===== config.mk =====
export PLATFORM = asap7
export DESIGN_NAME = trap_ctrl
export DESIGN_NICKNAME = d
export VERILOG_FILES = /design/src/rtl/trap_ctrl_pkg.sv /design/src/rtl/trap_cause_enc.sv /design/src/rtl/trap_ctrl.sv
export SDC_FILE = /design/constraint.sdc
export NUM_CORES = 1
export LEC_CHECK = 0
export ABC_AREA = 1
export BUFFER_PORTS_ARGS = -buffer_cell BUFx2_ASAP7_75t_R
export CELL_PAD_IN_SITES_DETAIL_PLACEMENT = 0
export CELL_PAD_IN_SITES_GLOBAL_PLACEMENT = 1
export CORE_MARGIN = 1.5
export CORE_UTILIZATION = 28
export CORNER = BC
export CTS_BUF_LIST = BUFx4_ASAP7_75t_R
export CTS_CLUSTER_DIAMETER = 10
export DETAILED_ROUTE_END_ITERATION = 10
export PLACE_DENSITY_LB_ADDON = 0.1
export RECOVER_POWER = 100
export SETUP_SLACK_MARGIN = 15.0
export SYNTH_ARGS = -nofsm -noshare
export SYNTH_HDL_FRONTEND = slang
export SYNTH_SLANG_ARGS = --single-unit

===== constraint.sdc =====
# times in ps, capacitances in fF
create_clock -name clk -period 320 [get_ports clk]
set_input_delay 16 -clock clk [delete_from_list [all_inputs] [get_ports clk]]
set_output_delay 16 -clock clk [all_outputs]
set_load 0.5 [all_outputs]

===== src/rtl/trap_ctrl_pkg.sv =====
// -----------------------------------------------------------------------------
// trap_ctrl_pkg
// Shared definitions for the machine-mode trap sequencer: datapath width,
// CSR addresses, exception cause codes, mstatus bit positions, the sequencer
// state encoding and the mtval source selector.
// -----------------------------------------------------------------------------
package trap_ctrl_pkg;

   localparam int XLEN = 32;

   // CSR addresses written by the sequencer
   localparam logic [11:0] CSR_MSTATUS = 12'h300;
   localparam logic [11:0] CSR_MEPC    = 12'h341;
   localparam logic [11:0] CSR_MCAUSE  = 12'h342;
   localparam logic [11:0] CSR_MTVAL   = 12'h343;

   // Synchronous exception cause codes
   localparam logic [3:0] CAUSE_MISAL  = 4'd0;
   localparam logic [3:0] CAUSE_ILLG   = 4'd2;
   localparam logic [3:0] CAUSE_EBREAK = 4'd3;
   localparam logic [3:0] CAUSE_ECALL  = 4'd11;

   // mstatus field positions
   localparam int MSTATUS_MIE    = 3;
   localparam int MSTATUS_MPIE   = 7;
   localparam int MSTATUS_MPP_LO = 11;
   localparam int MSTATUS_MPP_HI = 12;

   typedef enum logic [2:0] {
      S_IDLE    = 3'd0,
      S_MEPC    = 3'd1,
      S_MCAUSE  = 3'd2,
      S_MTVAL   = 3'd3,
      S_MSTATUS = 3'd4,
      S_MRET    = 3'd5,
      S_JUMP    = 3'd6
   } state_t;

   typedef enum logic [1:0] {
      TVAL_ZERO = 2'd0,
      TVAL_PC   = 2'd1,
      TVAL_INST = 2'd2
   } tval_sel_t;

endpackage


===== src/rtl/trap_cause_enc.sv =====
// -----------------------------------------------------------------------------
// trap_cause_enc
// Combinational priority encoder for the trap cause of the WB instruction.
// Priority: interrupt > misaligned fetch > illegal > ebreak > ecall.
//
// Ports
//   i_int_flag         interrupt tagged on the instruction
//   i_int_code         interrupt cause code
//   i_inst_addr_misal  instruction address misaligned
//   i_is_illg          illegal instruction
//   i_is_ebreak        ebreak
//   i_is_ecall         ecall
//   o_is_int           cause is an interrupt
//   o_code             cause code (low bits of mcause)
//   o_tval_sel         source for mtval
// -----------------------------------------------------------------------------
module trap_cause_enc
   import trap_ctrl_pkg::*;
(
   input  logic       i_int_flag,
   input  logic [3:0] i_int_code,
   input  logic       i_inst_addr_misal,
   input  logic       i_is_illg,
   input  logic       i_is_ebreak,
   input  logic       i_is_ecall,
   output logic       o_is_int,
   output logic [3:0] o_code,
   output tval_sel_t  o_tval_sel
);

   always_comb begin
      o_is_int   = 1'b0;
      o_code     = CAUSE_MISAL;
      o_tval_sel = TVAL_ZERO;
      if (i_int_flag) begin
         o_is_int = 1'b1;
         o_code   = i_int_code;
      end else if (i_inst_addr_misal) begin
         o_code     = CAUSE_MISAL;
         o_tval_sel = TVAL_PC;
      end else if (i_is_illg) begin
         o_code     = CAUSE_ILLG;
         o_tval_sel = TVAL_INST;
      end else if (i_is_ebreak) begin
         o_code = CAUSE_EBREAK;
      end else if (i_is_ecall) begin
         o_code = CAUSE_ECALL;
      end
   end

endmodule


===== src/rtl/trap_ctrl.sv =====
// -----------------------------------------------------------------------------
// trap_ctrl
// Machine-mode trap / mret sequencer. Accepts a trapping or mret instruction
// from WB while idle, then walks one CSR write per cycle and finishes with a
// single-cycle PC redirect. The pipeline is flushed and fetch held for the
// whole sequence.
//
// Ports
//   clk, rst_n              clock; asynchronous active-high reset
//   wb_valid, wb_pc, wb_inst  WB instruction
//   wb_exp_flag, wb_int_flag  exception / interrupt tags
//   wb_inst_addr_misal, wb_is_illg_inst, wb_is_ecall_inst,
//   wb_is_ebreak_inst, wb_is_mret_inst  trap/return qualifiers
//   int_code                interrupt cause code
//   csr_mtvec/mepc/mstatus  current CSR values (read live in each state)
//   csr_we/waddr/wdata      CSR write port
//   pipe_flush, trap_busy   high in every non-idle state
//   redirect_valid/pc       one-cycle PC redirect
// -----------------------------------------------------------------------------
module trap_ctrl
   import trap_ctrl_pkg::*;
(
   input  logic            clk,
   input  logic            rst_n,
   input  logic            wb_valid,
   input  logic [XLEN-1:0] wb_pc,
   input  logic [XLEN-1:0] wb_inst,
   input  logic            wb_exp_flag,
   input  logic            wb_int_flag,
   input  logic            wb_inst_addr_misal,
   input  logic            wb_is_illg_inst,
   input  logic            wb_is_ecall_inst,
   input  logic            wb_is_ebreak_inst,
   input  logic            wb_is_mret_inst,
   input  logic [3:0]      int_code,
   input  logic [XLEN-1:0] csr_mtvec,
   input  logic [XLEN-1:0] csr_mepc,
   input  logic [XLEN-1:0] csr_mstatus,
   output logic            csr_we,
   output logic [11:0]     csr_waddr,
   output logic [XLEN-1:0] csr_wdata,
   output logic            pipe_flush,
   output logic            redirect_valid,
   output logic [XLEN-1:0] redirect_pc,
   output logic            trap_busy
);

   state_t          r_state;
   state_t          w_next;
   logic [XLEN-1:0] r_pc;
   logic [XLEN-1:0] r_tval;
   logic            r_is_int;
   logic [3:0]      r_code;
   logic            r_is_mret;

   logic            w_is_trap;
   logic            w_accept;
   logic            w_enc_int;
   logic [3:0]      w_enc_code;
   tval_sel_t       w_tval_sel;
   logic [XLEN-1:0] w_tval;

   // Trap entry: stack MIE into MPIE, disable interrupts, enter M-mode.
   function automatic logic [XLEN-1:0] f_mstatus_trap(input logic [XLEN-1:0] ms);
      logic [XLEN-1:0] v;
      v = ms;
      v[MSTATUS_MPIE] = ms[MSTATUS_MIE];
      v[MSTATUS_MIE]  = 1'b0;
      v[MSTATUS_MPP_HI:MSTATUS_MPP_LO] = 2'b11;
      return v;
   endfunction

   // Trap return: restore MIE from MPIE and set MPIE.
   function automatic logic [XLEN-1:0] f_mstatus_mret(input logic [XLEN-1:0] ms);
      logic [XLEN-1:0] v;
      v = ms;
      v[MSTATUS_MIE]  = ms[MSTATUS_MPIE];
      v[MSTATUS_MPIE] = 1'b1;
      return v;
   endfunction

   // Vectored mode (mtvec[1:0]=01) offsets interrupts only by 4*code.
   function automatic logic [XLEN-1:0] f_trap_target(input logic [XLEN-1:0] tvec,
                                                     input logic is_int,
                                                     input logic [3:0] code);
      logic [XLEN-1:0] base;
      base = {tvec[XLEN-1:2], 2'b00};
      if (is_int && (tvec[1:0] == 2'b01))
         base = base + {{(XLEN-6){1'b0}}, code, 2'b00};
      return base;
   endfunction

   trap_cause_enc u_enc (
      .i_int_flag        (wb_int_flag),
      .i_int_code        (int_code),
      .i_inst_addr_misal (wb_inst_addr_misal),
      .i_is_illg         (wb_is_illg_inst),
      .i_is_ebreak       (wb_is_ebreak_inst),
      .i_is_ecall        (wb_is_ecall_inst),
      .o_is_int          (w_enc_int),
      .o_code            (w_enc_code),
      .o_tval_sel        (w_tval_sel)
   );

   // mret only wins when no exception/interrupt is tagged on the instruction.
   assign w_is_trap = wb_exp_flag | wb_int_flag;
   assign w_accept  = (r_state == S_IDLE) && wb_valid && (w_is_trap || wb_is_mret_inst);

   always_comb begin
      case (w_tval_sel)
         TVAL_PC:   w_tval = wb_pc;
         TVAL_INST: w_tval = wb_inst;
         default:   w_tval = '0;
      endcase
   end

   always_ff @(posedge clk or posedge rst_n) begin
      if (rst_n) begin
         r_state   <= S_IDLE;
         r_pc      <= '0;
         r_tval    <= '0;
         r_is_int  <= 1'b0;
         r_code    <= '0;
         r_is_mret <= 1'b0;
      end else begin
         r_state <= w_next;
         if (w_accept) begin
            r_pc      <= wb_pc;
            r_tval    <= w_tval;
            r_is_int  <= w_enc_int;
            r_code    <= w_enc_code;
            r_is_mret <= ~w_is_trap;
         end
      end
   end

   always_comb begin
      w_next = r_state;
      case (r_state)
         S_IDLE:    if (w_accept) w_next = w_is_trap ? S_MEPC : S_MRET;
         S_MEPC:    w_next = S_MCAUSE;
         S_MCAUSE:  w_next = S_MTVAL;
         S_MTVAL:   w_next = S_MSTATUS;
         S_MSTATUS: w_next = S_JUMP;
         S_MRET:    w_next = S_JUMP;
         S_JUMP:    w_next = S_IDLE;
         default:   w_next = S_IDLE;
      endcase
   end

   // Outputs decode from state and latched trap info; mstatus, mtvec and
   // mepc are read live so the values current in each state are used.
   always_comb begin
      csr_we         = 1'b0;
      csr_waddr      = '0;
      csr_wdata      = '0;
      redirect_valid = 1'b0;
      redirect_pc    = '0;
      pipe_flush     = (r_state != S_IDLE);
      trap_busy      = (r_state != S_IDLE);
      case (r_state)
         S_MEPC: begin
            csr_we    = 1'b1;
            csr_waddr = CSR_MEPC;
            csr_wdata = r_pc;
         end
         S_MCAUSE: begin
            csr_we    = 1'b1;
            csr_waddr = CSR_MCAUSE;
            csr_wdata = {r_is_int, {(XLEN-5){1'b0}}, r_code};
         end
         S_MTVAL: begin
            csr_we    = 1'b1;
            csr_waddr = CSR_MTVAL;
            csr_wdata = r_tval;
         end
         S_MSTATUS: begin
            csr_we    = 1'b1;
            csr_waddr = CSR_MSTATUS;
            csr_wdata = f_mstatus_trap(csr_mstatus);
         end
         S_MRET: begin
            csr_we    = 1'b1;
            csr_waddr = CSR_MSTATUS;
            csr_wdata = f_mstatus_mret(csr_mstatus);
         end
         S_JUMP: begin
            redirect_valid = 1'b1;
            redirect_pc    = r_is_mret ? csr_mepc : f_trap_target(csr_mtvec, r_is_int, r_code);
         end
         default: ;
      endcase
   end

endmodule


# --- Word level (Yosys, flattened, before mapping) ---
# Index checks and enable logic that the tools add are counted.
classes:
  muxes: 20
  n_eq_ne: 10
  add_sub_neg: 1
  bitwise_logic: 2
  reduce_logical: 8
op_table:
  columns: ["cell", "n"]
  rows:
  - ["$pmux W32 S5", 1]
  - ["$mux W32", 3]
  - ["$pmux W32 S2", 1]
  - ["$pmux W10 S4", 1]
  - ["$add A32 B6 Y32", 1]
  - ["$mux W4", 5]
  - ["$pmux W3 S5", 1]
  - ["$eq A3 B3 Y1 const B", 3]
  - ["$eq A3 B2 Y1 const B", 2]
  - ["$mux W2", 3]
  - ["$mux W3", 2]
  - ["$reduce_or A5 Y1", 1]
  - ["$eq A2 B1 Y1 const B", 2]
  - ["$eq A3 B1 Y1 const B", 1]
  - ["$logic_and A1 B1 Y1", 3]
  - ["$logic_not A3 Y1", 1]
  - ["$mux W1", 3]
  - ["$reduce_bool A3 Y1", 1]
  - ["$eq A2 B2 Y1 const B", 1]
  - ["$ne A2 B2 Y1 const B", 1]
  - ["$reduce_or A2 Y1", 1]
  - ["$logic_or A1 B1 Y1", 1]
  - ["$not A1 Y1", 1]
  - ["$or A1 B1 Y1", 1]
totals:
  word_cells: 47
  out_inout_bits: 80
  inputBits: 174
  register_bits: 73

# --- Depth between registers and ports, before layout ---
# Gate-level depths: netlist of run 1.
depth:
  depth_word: 5
  ltp_mapped: 11
  ltp_nobuf: 11

# --- Hierarchy ---
# From an unflattened synthesis of run 1, not the netlist that was laid out.
unflattened:
  cells_unflattened: 755
  area_unflattened_um2: 90.177
by_module_without_submodules:
  columns: ["mod", "cells_per_inst", "area_per_inst_um2", "seq_area_each_um2", "n_inst"]
  rows:
  - ["trap_ctrl", 735, 88.340, 27.673, 1]
  - ["trap_cause_enc", 20, 1.837, 0.000, 1]

# --- Worst setup path before layout of run 1 ---
# Ideal clock, no wire load.
synth_path:
  path_type: "register -> output"
  from: "reg r_code[1]"
  to: "out redirect_pc[22]"
  required_ps: 304.0
  path_slack_ps: 78.5
  path_stages_with_launch: 10
  path_buffers: 0
  arrival_time_ps: 225.5
  cell_sequence: "DFFASRHQNx1 INVx1 FAx1 INVx1 NAND2x1 AOI21x1 NAND3x2 NOR2x2 XOR2x1 OA21x2"
synth_via:
  elab_chain_cells: 4
synth_rtl:
  columns: ["element", "line", "source"]
  rows:
  - ["start, declared", "trap_ctrl.sv:53", "logic [3:0] r_code;"]
  - ["start signal, assigned", "trap_ctrl.sv:131", "r_code <= w_enc_code;"]
  - ["$add A32 B6 Y32", "trap_ctrl.sv:89", "base = base + {{(XLEN-6){1'b0}}, code, 2'b00};"]
  - ["$mux W32", "trap_ctrl.sv:88", "if (is_int && (tvec[1:0] == 2'b01))"]
  - ["$mux W32", "trap_ctrl.sv:189", "redirect_pc = r_is_mret ? csr_mepc : f_trap_target(csr_mtvec, r_is_int, r_code);"]
  - ["$mux W32", "trap_ctrl.sv:161", "case (r_state)"]
  - ["end, declared", "trap_ctrl.sv:44", "output logic [XLEN-1:0] redirect_pc,"]
# Every way passes these cells.

# --- Worst setup path in the final report of run 1 ---
layout_path:
  from: "reg r_code[0]"
  to: "out redirect_pc[30]"
# The elaborated chain is that of the path after synthesis.

==> flow_metrics.tcl, run 1 <==
set metrics [dict create \
    area_delta_synth_final_pct 35.0 \
    grt_start_max_net_pins 87 \
    grt.busiest_layer "M2" \
    worst_hold_startpoint "wb_inst[9]" \
    crit_chain "NOR2x2, FAx1, INVx1, NAND2x1, AOI21x1, NAND3x1, NOR3x1, XOR2x2, AOI21x1, BUFx2" \
    timing.setup.tns_ps 0 \
    design.core.area_um2 311 \
    run_status "completed" \
    cts.reportedPaths.clkPinSlew_ps 21 \
    tritoncts_buffers 9 \
    drv_slew 0 \
    worst-path-max-fanout 5 \
    clk-insertion-delay-late_ps 48 \
    timing.critical_path.slowest_cell_delay_ps 53 \
    routed_wirelength_um 3140 \
    critPathKind "flop to output pin" \
    synth_cell_type_count 40 \
    timing.critical_path.buf_inv 2 \
    synth_ff_type "DFFASRHQNx1_ASAP7_75t_R" \
    ioPinCount 254 \
    layout.cells.most_common_list "BUFx2_ASAP7_75t_R (351), INVx1_ASAP7_75t_R (124), AO21x1_ASAP7_75t_R (101), DFFASRHQNx1_ASAP7_75t_R (73), TIEHIx1_ASAP7_75t_R (73)" \
    yosysWarnings 1 \
    seq_area_frac_synth_pct 31.4 \
    insertedDiodeCount 0 \
    ir_worst_vdd_mv 4.09 \
    clkSinkCount 73 \
    dieArea_um2 430 \
    fmax_mhz 3320 \
    min_path_type "input port to flop" \
    routability_congestion_estimate 0.570 \
    portBuffers 246 \
    power_density_nw_per_um2 16600 \
    async_reset_ff_share_pct 100 \
    worst_slew_margin_rel_pct 28.0 \
    cts_max_level 3 \
    grt_first_pass_wirelength_um 4580 \
    gr-usage-all-layers_pct 8.55 \
    finalSetupViolations 0 \
    standby_leakage_power_nw 63.4 \
    layout.cell_area.non_filler_um2 119 \
    die-width_um 20.7 \
    most_common_cell_after_layout_fill_and_taps_aside "BUFx2_ASAP7_75t_R" \
    global_route.usage.m3_pct 16.6 \
    route.detailed.wl_per_inst_um 2.47 \
    placement_rows 65 \
    synthCells 747 \
    floorplan.die.height_um 20.7 \
    layout-drive-gt1-share_pct 42.1 \
    cp-start-kind "flop" \
    final.min_clock_period_ps 301 \
    synth_seq_cells 73 \
    gr-total-overflow 0 \
    largest_delay_contributor_family_on_the_critical_path "simple AND/OR/NAND/NOR gates" \
    timing.critical_path.slowest_stage_cell "DFFASRHQNx1_ASAP7_75t_R" \
    finalHoldViolations 0 \
    worstMarginPinSlew_ps 230 \
    critPathArrivalTime_ps 285 \
    dp_hpwl_um 2330 \
    cp_common_cell "AOI21x1_ASAP7_75t_R" \
    r2r_start "r_state[1]$_DFFE_PP0P_" \
    via_count 8567 \
    grt_setup_unrepaired "no" \
    final_nets 1315 \
    initial_core_util_pct 28.3 \
    worst_ep_required_time_ps 304 \
    clock_tree.buffer_depth 2 \
    critPathCaptureType "output pin" \
    detailed_place.area_um2 110 \
    tritoncts "done" \
    drc 0 \
    drt_first_pass_iters 4 \
    groute.layer.m2.usage_pct 19.0 \
    drt_iter0_markers 122 \
    first_global_vias 8035 \
    drv_cap 0 \
    m4_usage_in_global_routing_pct 3.06 \
    synthesis.area_per_instance_um2 0.118 \
    clock_skew_after_layout_ps 2.84 \
    root_buffer "BUFx4_ASAP7_75t_R" \
    post_synth_instance_area_um2 88.1 \
    route.antenna.remaining_nets 0 \
    avgViaCountPerCell 6.72 \
    setup.worst_path.start "r_code[0]$_DFFE_PP0P_" \
    layout_worst_path_cycle_share_pct 94.0 \
]
[tightest hold or removal path, stage by stage]
cell                delay [ps]
BUFx2_ASAP7_75t_R           10
BUFx2_ASAP7_75t_R           12
AO32x1_ASAP7_75t_R          12
AO21x1_ASAP7_75t_R          15
[per-stage QoR]
stage | total power, mW | utilization [%] | cells | hold slack, ps | setup slack [ps]
global placement | 1.72 | 35.4 | 1156 | 30.7 | 42.9
floorplan | 1.43 | - | 825 | 17.9 | 78.5
detailed placement | 1.72 | 35.4 | 1156 | 31.0 | 40.4
global route | 2.06 | 38.3 | 1275 | 0.0919 | 6.96
finish | 1.97 | 38.3 | 1275 | 2.36 | 19.1
CTS | 1.99 | 38.3 | 1270 | 0.0471 | 19.0
[flip-flops by register name (all words and copies together) (netlist names)]
name,cells
r_code,4
r_tval,32
r_pc,32
r_state,3
r_is_int,1
r_is_mret,1
[layer usage]
metal | wire length [um] | part of all wire [%]
M7 | 0 | 0
M6 | 0 | 0
M5 | 180 | 5.7
M4 | 293 | 9.3
M3 | 1420 | 45
M2 | 1250 | 40
[Yosys cell counts (all sizes together) (2+ instances only)]
| cell | n | share of area (%) |
|---|---|---|
| OAI21 | 22 | 2.9 |
| OAI22 | 2 | 0.33 |
| AO32 | 60 | 7.9 |
| NAND3 | 12 | 2.3 |
| XOR2 | 14 | 2.6 |
| OA21 | 34 | 3.9 |
| XNOR2 | 4 | 0.76 |
| OR4 | 3 | 0.35 |
| OR2 | 2 | 0.20 |
| AND2 | 39 | 3.9 |
| AND3 | 43 | 4.4 |
| AND4 | 7 | 0.83 |
| AO221 | 11 | 1.8 |
| AO21 | 101 | 10 |
| AOI21 | 14 | 1.9 |
| BUF | 60 | 5.2 |
| NOR2 | 49 | 5.1 |
| NOR3 | 8 | 1.5 |
| INV | 129 | 6.5 |
| DFFASRHQN | 73 | 31 |
| NAND2 | 53 | 5.4 |
[where the power goes]
group,switching (mW),internal [mW],total [mW]
Sequential,0.0584,0.506,0.564
Combinational,0.620,0.561,1.18
Clock,0.143,0.0865,0.229
[logic make-up after synthesis]
group	share of synthesized area, %
compound gates	29.1
simple gates	24.1
buf+inv	11.7
flops	31.4
xor+xnor	3.36
other cells	0.0993
fa+ha+maj	0.232
[layout make-up]
class                           instances  area [um^2]
Clock buffer                           10         1.02
Clock inverter                          6        0.525
Fill cell                            1788          192
Inverter                              129         5.76
Multi-Input combinational cell        483         50.0
Sequential cell                        73         27.7
Tap cell                              130         3.79
Tie cell                               80         3.50
Timing Repair Buffer                  364         26.8
[repair_timing]
item	in CTS	in global routing
pin swaps	3	3
hold buffers	94	3
hold endpoints to repair	94	3
endpoints found under the setup margin	13	8
resized for setup	0	2
setup buffers	4	2
[path summary, 6_finish.rpt]
path | end | slack [ps] | cells after the start
hold reg to reg | r_tval[29]$_DFFE_PP0P_ | 48 | 2
setup / recovery | redirect_pc[30] | 19 | 10
setup reg to reg | r_code[0]$_DFFE_PP0P_ | 63 | 7
hold / removal | r_tval[9]$_DFFE_PP0P_ | 2 | 4
min in group asynchronous | r_tval[28]$_DFFE_PP0P_ | 37 | 4
max in group asynchronous | r_code[3]$_DFFE_PP0P_ | 148 | 5
Note: power is estimated with default switching activity, not from simulation.
==> inputs of run 2 (changes only) <==
Settings changed: ABC_AREA 1 to not set.
Clock period 320 ps to 240 ps, I/O delays scaled along.
==> run 2 against run 1 <==
Against the previous run:
- the flow now finishes with violations (setup timing)
- global-route usage fell by 0.11 points
- critical path depth unchanged
- cell area rose by 6.0%
- via count shrank 1.7%
- count of clock-buffer cells in the layout fell by 1
- cell count decreased by 0.86%
- core utilization is 4.8 points higher
- critical endpoint is now redirect_pc[26]
- largest cell class unchanged
==> flow_metrics.tcl, run 2 <==
set metrics [dict create \
    run_status "complete, but fails checks" \
    failing_checks "setup timing" \
    worst-path-max-fanout 8 \
    synth_seq_cells 73 \
    critPathKind "flop to output pin" \
    final.min_clock_period_ps 295 \
    tritoncts_buffers 9 \
    min_delay_path_depth 4 \
    cts.reportedPaths.clkPinSlew_ps 20 \
    clock_tree.buffer_depth 2 \
    biggestRegsByFlops "r_pc x32, r_tval x32, r_code x4" \
    layout-drive-gt1-share_pct 61.6 \
    dp_hpwl_um 2170 \
    worst_slew_margin_rel_pct 41.7 \
    synth_top_cell_by_area "DFFASRHQNx1_ASAP7_75t_R" \
    cp-start-kind "flop" \
    grt_first_pass_wirelength_um 4340 \
    via_count 8419 \
    rrSetupSlack_ps -18 \
    synth_commonest_cells "OA21x2_ASAP7_75t_R (124), NAND2x1_ASAP7_75t_R (91), DFFASRHQNx1_ASAP7_75t_R (73)" \
    n_fill_cell 1682 \
    post-synth-top-count-cell "OA21x2_ASAP7_75t_R" \
    cts_max_level 3 \
    portBuffers 246 \
    worstMarginPinSlew_ps 187 \
    multi_input_area_um2 50.0 \
    worstReg2RegEnd "r_tval[3]$_DFFE_PP0P_" \
    drv_cap 0 \
    synthTopCellsByArea "DFFASRHQNx1_ASAP7_75t_R (33%), OA21x2_ASAP7_75t_R (15%), NAND2x1_ASAP7_75t_R (9.6%)" \
    fmax_mhz 3390 \
    avgViaCountPerCell 6.66 \
    insertedDiodeCount 0 \
    design.core.area_um2 293 \
    synthesis.area_per_instance_um2 0.131 \
    ir_worst_vdd_mv 6.39 \
    worst_hold_startpoint "wb_inst[30]" \
    grt_start_max_net_pins 39 \
    layout_worst_path_cycle_share_pct 123 \
    routed_wirelength_um 2990 \
    first_global_vias 7803 \
    tritoncts "done" \
    power_density_nw_per_um2 29300 \
    gr-usage-all-layers_pct 8.44 \
    synth_ff_type "DFFASRHQNx1_ASAP7_75t_R" \
    route.antenna.remaining_nets 0 \
    async_reset_ff_share_pct 100 \
    drt_iter0_markers 101 \
    r2r_start "r_state[1]$_DFFE_PP0P_" \
    seq_area_frac_synth_pct 33.2 \
    synth_largest_type_area_fraction_pct 33.2 \
    yosysWarnings 1 \
    root_buffer "BUFx4_ASAP7_75t_R" \
    share_of_the_core_filled_with_cells_in_the_final_layout_pct 43.0 \
    layout.area.seq_um2 27.7 \
    most_common_cell_after_layout_fill_and_taps_aside "BUFx2_ASAP7_75t_R" \
    clk-insertion-delay-late_ps 48 \
    dpl_worst_slack_ps -2.73 \
    dieArea_um2 410 \
    finalSetupViolations 67 \
    post_synth_instance_area_um2 83.3 \
    drt_first_pass_iters 4 \
    ioPinCount 254 \
    floorplan.die.height_um 20.3 \
    initial_core_util_pct 28.4 \
    synth_cell_type_count 37 \
    min_path_type "input port to flop" \
    die-width_um 20.3 \
    synthCells 634 \
    placement_rows 63 \
    routability_congestion_estimate 0.561 \
    layout.cells.most_common_list "BUFx2_ASAP7_75t_R (361), OA21x2_ASAP7_75t_R (124), NAND2x1_ASAP7_75t_R (88), BUFx3_ASAP7_75t_R (85)" \
    area_delta_synth_final_pct 51.3 \
    critPathArrivalTime_ps 283 \
    clkSinkCount 73 \
    drc 0 \
    route.detailed.wl_per_inst_um 2.37 \
    drv_slew 0 \
    worst_ep_required_time_ps 228 \
    finalHoldViolations 0 \
    sink_of_the_worst_hold_path "r_tval[30]$_DFFE_PP0P_" \
    grt_setup_unrepaired "yes" \
    final_nets 1308 \
    standby_leakage_power_nw 73.3 \
    critPathCaptureType "output pin" \
    final.setup.worst_slack_ps -54.9 \
    clock_skew_after_layout_ps 3.12 \
    number_of_cells_on_the_worst_reg_to_reg_path 9 \
    gr-total-overflow 0 \
]
==> run 2: cell types whose count changed after synthesis, moves of 11 or more <==
cell,previous run,this run
AO221x1_ASAP7_75t_R,11,33
OA21x2_ASAP7_75t_R,34,124
AND2x2_ASAP7_75t_R,39,17
NAND3x1_ASAP7_75t_R,11,0
NOR2x1_ASAP7_75t_R,46,0
AO21x1_ASAP7_75t_R,101,12
OAI21x1_ASAP7_75t_R,22,4
AO32x1_ASAP7_75t_R,60,29
NAND2x1_ASAP7_75t_R,51,91
OA211x2_ASAP7_75t_R,1,12
INVx1_ASAP7_75t_R,125,55
AND3x1_ASAP7_75t_R,42,23
==> run 2: worst max-delay path, cell delays in order, from the launching register on <==
cell,delay (ps)
DFFASRHQNx1_ASAP7_75t_R,44
INVx2_ASAP7_75t_R,9
AND2x4_ASAP7_75t_R,15
FAx1_ASAP7_75t_R,15
INVx1_ASAP7_75t_R,14
OA21x2_ASAP7_75t_R,18
OA21x2_ASAP7_75t_R,26
AND5x2_ASAP7_75t_R,37
AND3x1_ASAP7_75t_R,22
OA31x2_ASAP7_75t_R,20
BUFx3_ASAP7_75t_R,12
==> run 2: cells by family after synthesis <==
family,share of synthesized area [%]
flip-flops,33.2
adder cells (fa/ha/maj),0.560
XOR/XNOR,4.86
AND/OR/NAND/NOR,20.6
buffers and inverters,8.29
other,0.105
AO/OA/AOI/OAI,32.4
==> run 2: where the power goes <==
part	total, mW	leakage, nW	switching, mW	internal (mW)
Combinational	2.41	63.3	1.01	1.39
Sequential	0.982	8.83	0.167	0.815
Clock	0.306	1.18	0.195	0.111
==> run 2: final cells by class <==
type / instances / share of cell area, %
Clock buffer: 9 / 0.728
Clock inverter: 7 / 0.682
Inverter: 57 / 2.03
Multi-Input combinational cell: 447 / 39.6
Sequential cell: 73 / 21.9
Tap cell: 126 / 2.91
Tie cell: 80 / 2.77
Timing Repair Buffer: 465 / 29.3
==> run 2: metal layers <==
metal,track usage (%),vias to the layer above,routed length (um)
M7,0,-,0
M4,3.43,162,276
M3,16.2,466,1350
M1,-,3192,-
M5,3.70,0,206
M6,0,0,0
M2,18.1,4599,1160
==> run 2: repair_timing <==
| item | 4_1_cts | 5_1_grt |
|---|---|---|
| endpoints found under the hold margin | 97 | 3 |
| endpoints found under the setup margin | 67 | 85 |
| setup buffers | 13 | 7 |
| pin swaps | 41 | 21 |
| gates resized for setup | 94 | 27 |
| gates cloned | 6 | 2 |
| hold buffers | 156 | 4 |
==> run 2: stage by stage <==
step	hold slack, ps	instance area (um^2)	cells	power, mW	setup TNS (ps)
floorplan	16.5	86.8	712	2.48	0
global placement	29.2	107	1060	3.00	-3.52
detailed placement	29.3	107	1060	3.00	-7.32
CTS	0.0535	125	1251	3.69	-1074
global route	0.0503	126	1264	3.85	-2112
finish	2.12	126	1264	3.69	-1443
==> run 2: worst max-delay path by stage <==
stage                                  to  cells past startpoint                   from  slack [ps]
after floorplan           redirect_pc[28]                     10  r_code[0]$_DFFE_PP0P_           8
after global placement    redirect_pc[12]                     11  r_code[0]$_DFFE_PP0P_          -2
after detailed placement  redirect_pc[12]                     11  r_code[0]$_DFFE_PP0P_          -3
after CTS                 redirect_pc[28]                     10  r_code[0]$_DFFE_PP0P_         -58
after global routing      redirect_pc[28]                     10  r_code[0]$_DFFE_PP0P_         -67
final                     redirect_pc[26]                     10  r_code[0]$_DFFE_PP0P_         -55
==> inputs of run 3 (changes only) <==
Settings changed: CORE_ASPECT_RATIO set to 1.1.
Clock period 240 ps to 380 ps, I/O delays scaled along.
==> run 3 against run 2 <==
Against the previous run:
- the run ends with capacitance limit, slew limit unresolved
- count of clock-buffer cells in the layout rose by 1
- sequential share of layout area rose by 2.4 points
- routed wire length fell by 3.6%
- first-iteration DRC count rose by 31%
- largest cell class unchanged
==> flow_metrics.tcl, run 3 (synthesized netlist as in run 2, its figures left out) <==
set metrics [dict create \
    tritoncts "done" \
    worst_slew_margin_rel_pct -17.2 \
    setup.worst_path.start "r_state[0]$_DFFE_PP0P_" \
    grt_first_pass_wirelength_um 4270 \
    most_common_cell_after_layout_fill_and_taps_aside "BUFx2_ASAP7_75t_R" \
    r2r_start "r_state[0]$_DFFE_PP0P_" \
    root_buffer "BUFx4_ASAP7_75t_R" \
    fmax_mhz 2970 \
    critPathArrivalTime_ps 371 \
    worst_hold_startpoint "wb_valid" \
    insertedDiodeCount 0 \
    worst_ep_required_time_ps 414 \
    n_fill_cell 1651 \
    drc 0 \
    first_global_vias 7375 \
    failing_checks "capacitance limit, slew limit" \
    m3RoutedLength_um 1300 \
    finalHoldViolations 0 \
    m4RoutedLength_um 291 \
    routability_congestion_estimate 0.549 \
    critPathCaptureType "flop" \
    run_status "complete, but fails checks" \
    design_power_total_mw 2.03 \
    hold_ws_ps 3.34 \
    grt_setup_unrepaired "no" \
    postCtsResizedCells 0 \
    die-width_um 19.4 \
    initial_core_util_pct 28.5 \
    via_count 7873 \
    drt_first_pass_iters 4 \
    drv_cap 1 \
    grt_start_max_net_pins 56 \
    dpl_worst_slack_ps 108 \
    layout-drive-gt1-share_pct 56.4 \
    dieArea_um2 410 \
    route.antenna.remaining_nets 0 \
    drt-m2-wl_um 1120 \
    critPathKind "flop to flop" \
    avgViaCountPerCell 6.78 \
    standby_leakage_power_nw 62.2 \
    biggestRegsByFlops "r_pc x32, r_tval x32, r_code x4" \
    final_nets 1200 \
    tritoncts_buffers 9 \
    worstMarginPinSlew_ps 375 \
    cts.reportedPaths.clkPinSlew_ps 17 \
    portBuffers 246 \
    dp_hpwl_um 2100 \
    placement_rows 66 \
    clock_tree.buffer_depth 2 \
    layout.cells.most_common_list "BUFx2_ASAP7_75t_R (357), OA21x2_ASAP7_75t_R (124), NAND2x1_ASAP7_75t_R (91), DFFASRHQNx1_ASAP7_75t_R (73), TIEHIx1_ASAP7_75t_R (73)" \
    area_delta_synth_final_pct 36.4 \
    route.detailed.wl_per_inst_um 2.49 \
    timing.setup.tns_ps 0 \
    gr-usage-all-layers_pct 8.17 \
    cp-start-kind "flop" \
    finalSetupViolations 0 \
    clkSinkCount 73 \
    ioPinCount 254 \
    clock_skew_after_layout_ps 2.64 \
    gr-total-overflow 0 \
    layout_worst_path_cycle_share_pct 88.6 \
    cts_max_level 3 \
    design.core.area_um2 293 \
    clk-insertion-delay-late_ps 47 \
    floorplan.die.height_um 21.1 \
    min_path_type "input port to flop" \
    ir_worst_vdd_mv 4.24 \
    drv_slew 56 \
    final.min_clock_period_ps 336 \
    power_density_nw_per_um2 17800 \
    drt_iter0_markers 132 \
    worst-path-max-fanout 37 \
    routed_wirelength_um 2890 \
    final.setup.worst_slack_ps 43.5 \
]
==> run 3: cell types whose count changed in the layout (fill, tap and decap cells not counted), moves of 3 or more <==
cell | before | now
INVx1_ASAP7_75t_R | 53 | 56
BUFx6f_ASAP7_75t_R | 14 | 0
BUFx2_ASAP7_75t_R | 361 | 357
NAND2x1_ASAP7_75t_R | 88 | 91
BUFx3_ASAP7_75t_R | 85 | 3
NAND2x2_ASAP7_75t_R | 3 | 0
AND5x2_ASAP7_75t_R | 5 | 1
BUFx12f_ASAP7_75t_R | 4 | 0
AND5x1_ASAP7_75t_R | 7 | 10
==> run 3: stage by stage <==
step	instance area (um^2)	util [%]	std cells
2_1_floorplan	86.8	-	712
3_3_place_gp	105	35.9	1041
3_5_place_dp	105	35.9	1041
4_1_cts	114	39.0	1161
5_1_grt	114	38.9	1161
6_report	114	38.9	1161
==> run 3: worst paths after layout <==
kind / slack, ps / endpoint / cells after the start
setup / recovery: 44 / r_tval[14]$_DFFE_PP0P_ / 5
hold reg to reg: 48 / r_pc[3]$_DFFE_PP0P_ / 2
min in group asynchronous: 47 / r_pc[18]$_DFFE_PP0P_ / 2
max in group asynchronous: 192 / r_tval[14]$_DFFE_PP0P_ / 3
hold / removal: 3 / r_state[0]$_DFFE_PP0P_ / 3
setup reg to reg: 44 / r_tval[14]$_DFFE_PP0P_ / 5
==> run 3: worst max-delay path: stages (launching register included) <==
cell and delay [ps]:
DFFASRHQNx1_ASAP7_75t_R 74, AND3x1_ASAP7_75t_R 28, NAND2x1_ASAP7_75t_R 94, BUFx2_ASAP7_75t_R 70, AO221x1_ASAP7_75t_R 29, OA21x2_ASAP7_75t_R 16
==> run 3: report_power, final <==
group          internal [mW]  switching (mW)
clock network         0.0698           0.109
registers              0.517           0.118
logic                  0.663           0.552
==> run 3: area by class of cell <==
type	instances	area, um^2	share of cell area [%]
Multi-Input combinational cell	444	48.5	42.6
Clock buffer	10	1.02	0.898
Inverter	57	2.51	2.21
Timing Repair Buffer	360	26.3	23.1
Clock inverter	5	0.379	0.333
Tie cell	80	3.50	3.08
Sequential cell	73	27.7	24.3
Tap cell	132	3.85	3.39
==> run 3: timing repair <==
| action | CTS | global route |
|---|---|---|
| setup buffers | 0 | 0 |
| endpoints found under the hold margin | 69 | 0 |
| hold buffers | 105 | 0 |
==> run 3: per-layer routing <==
| metal | vias to the layer above | part of all wire (%) | track usage (%) |
|---|---|---|---|
| M1 | 2966 | - | - |
| M2 | 4289 | 39 | 17.6 |
| M3 | 473 | 45 | 15.4 |
| M4 | 145 | 10 | 3.71 |
| M5 | 0 | 6.1 | 3.44 |
| M6 | 0 | 0 | 0 |
| M7 | - | 0 | 0 |
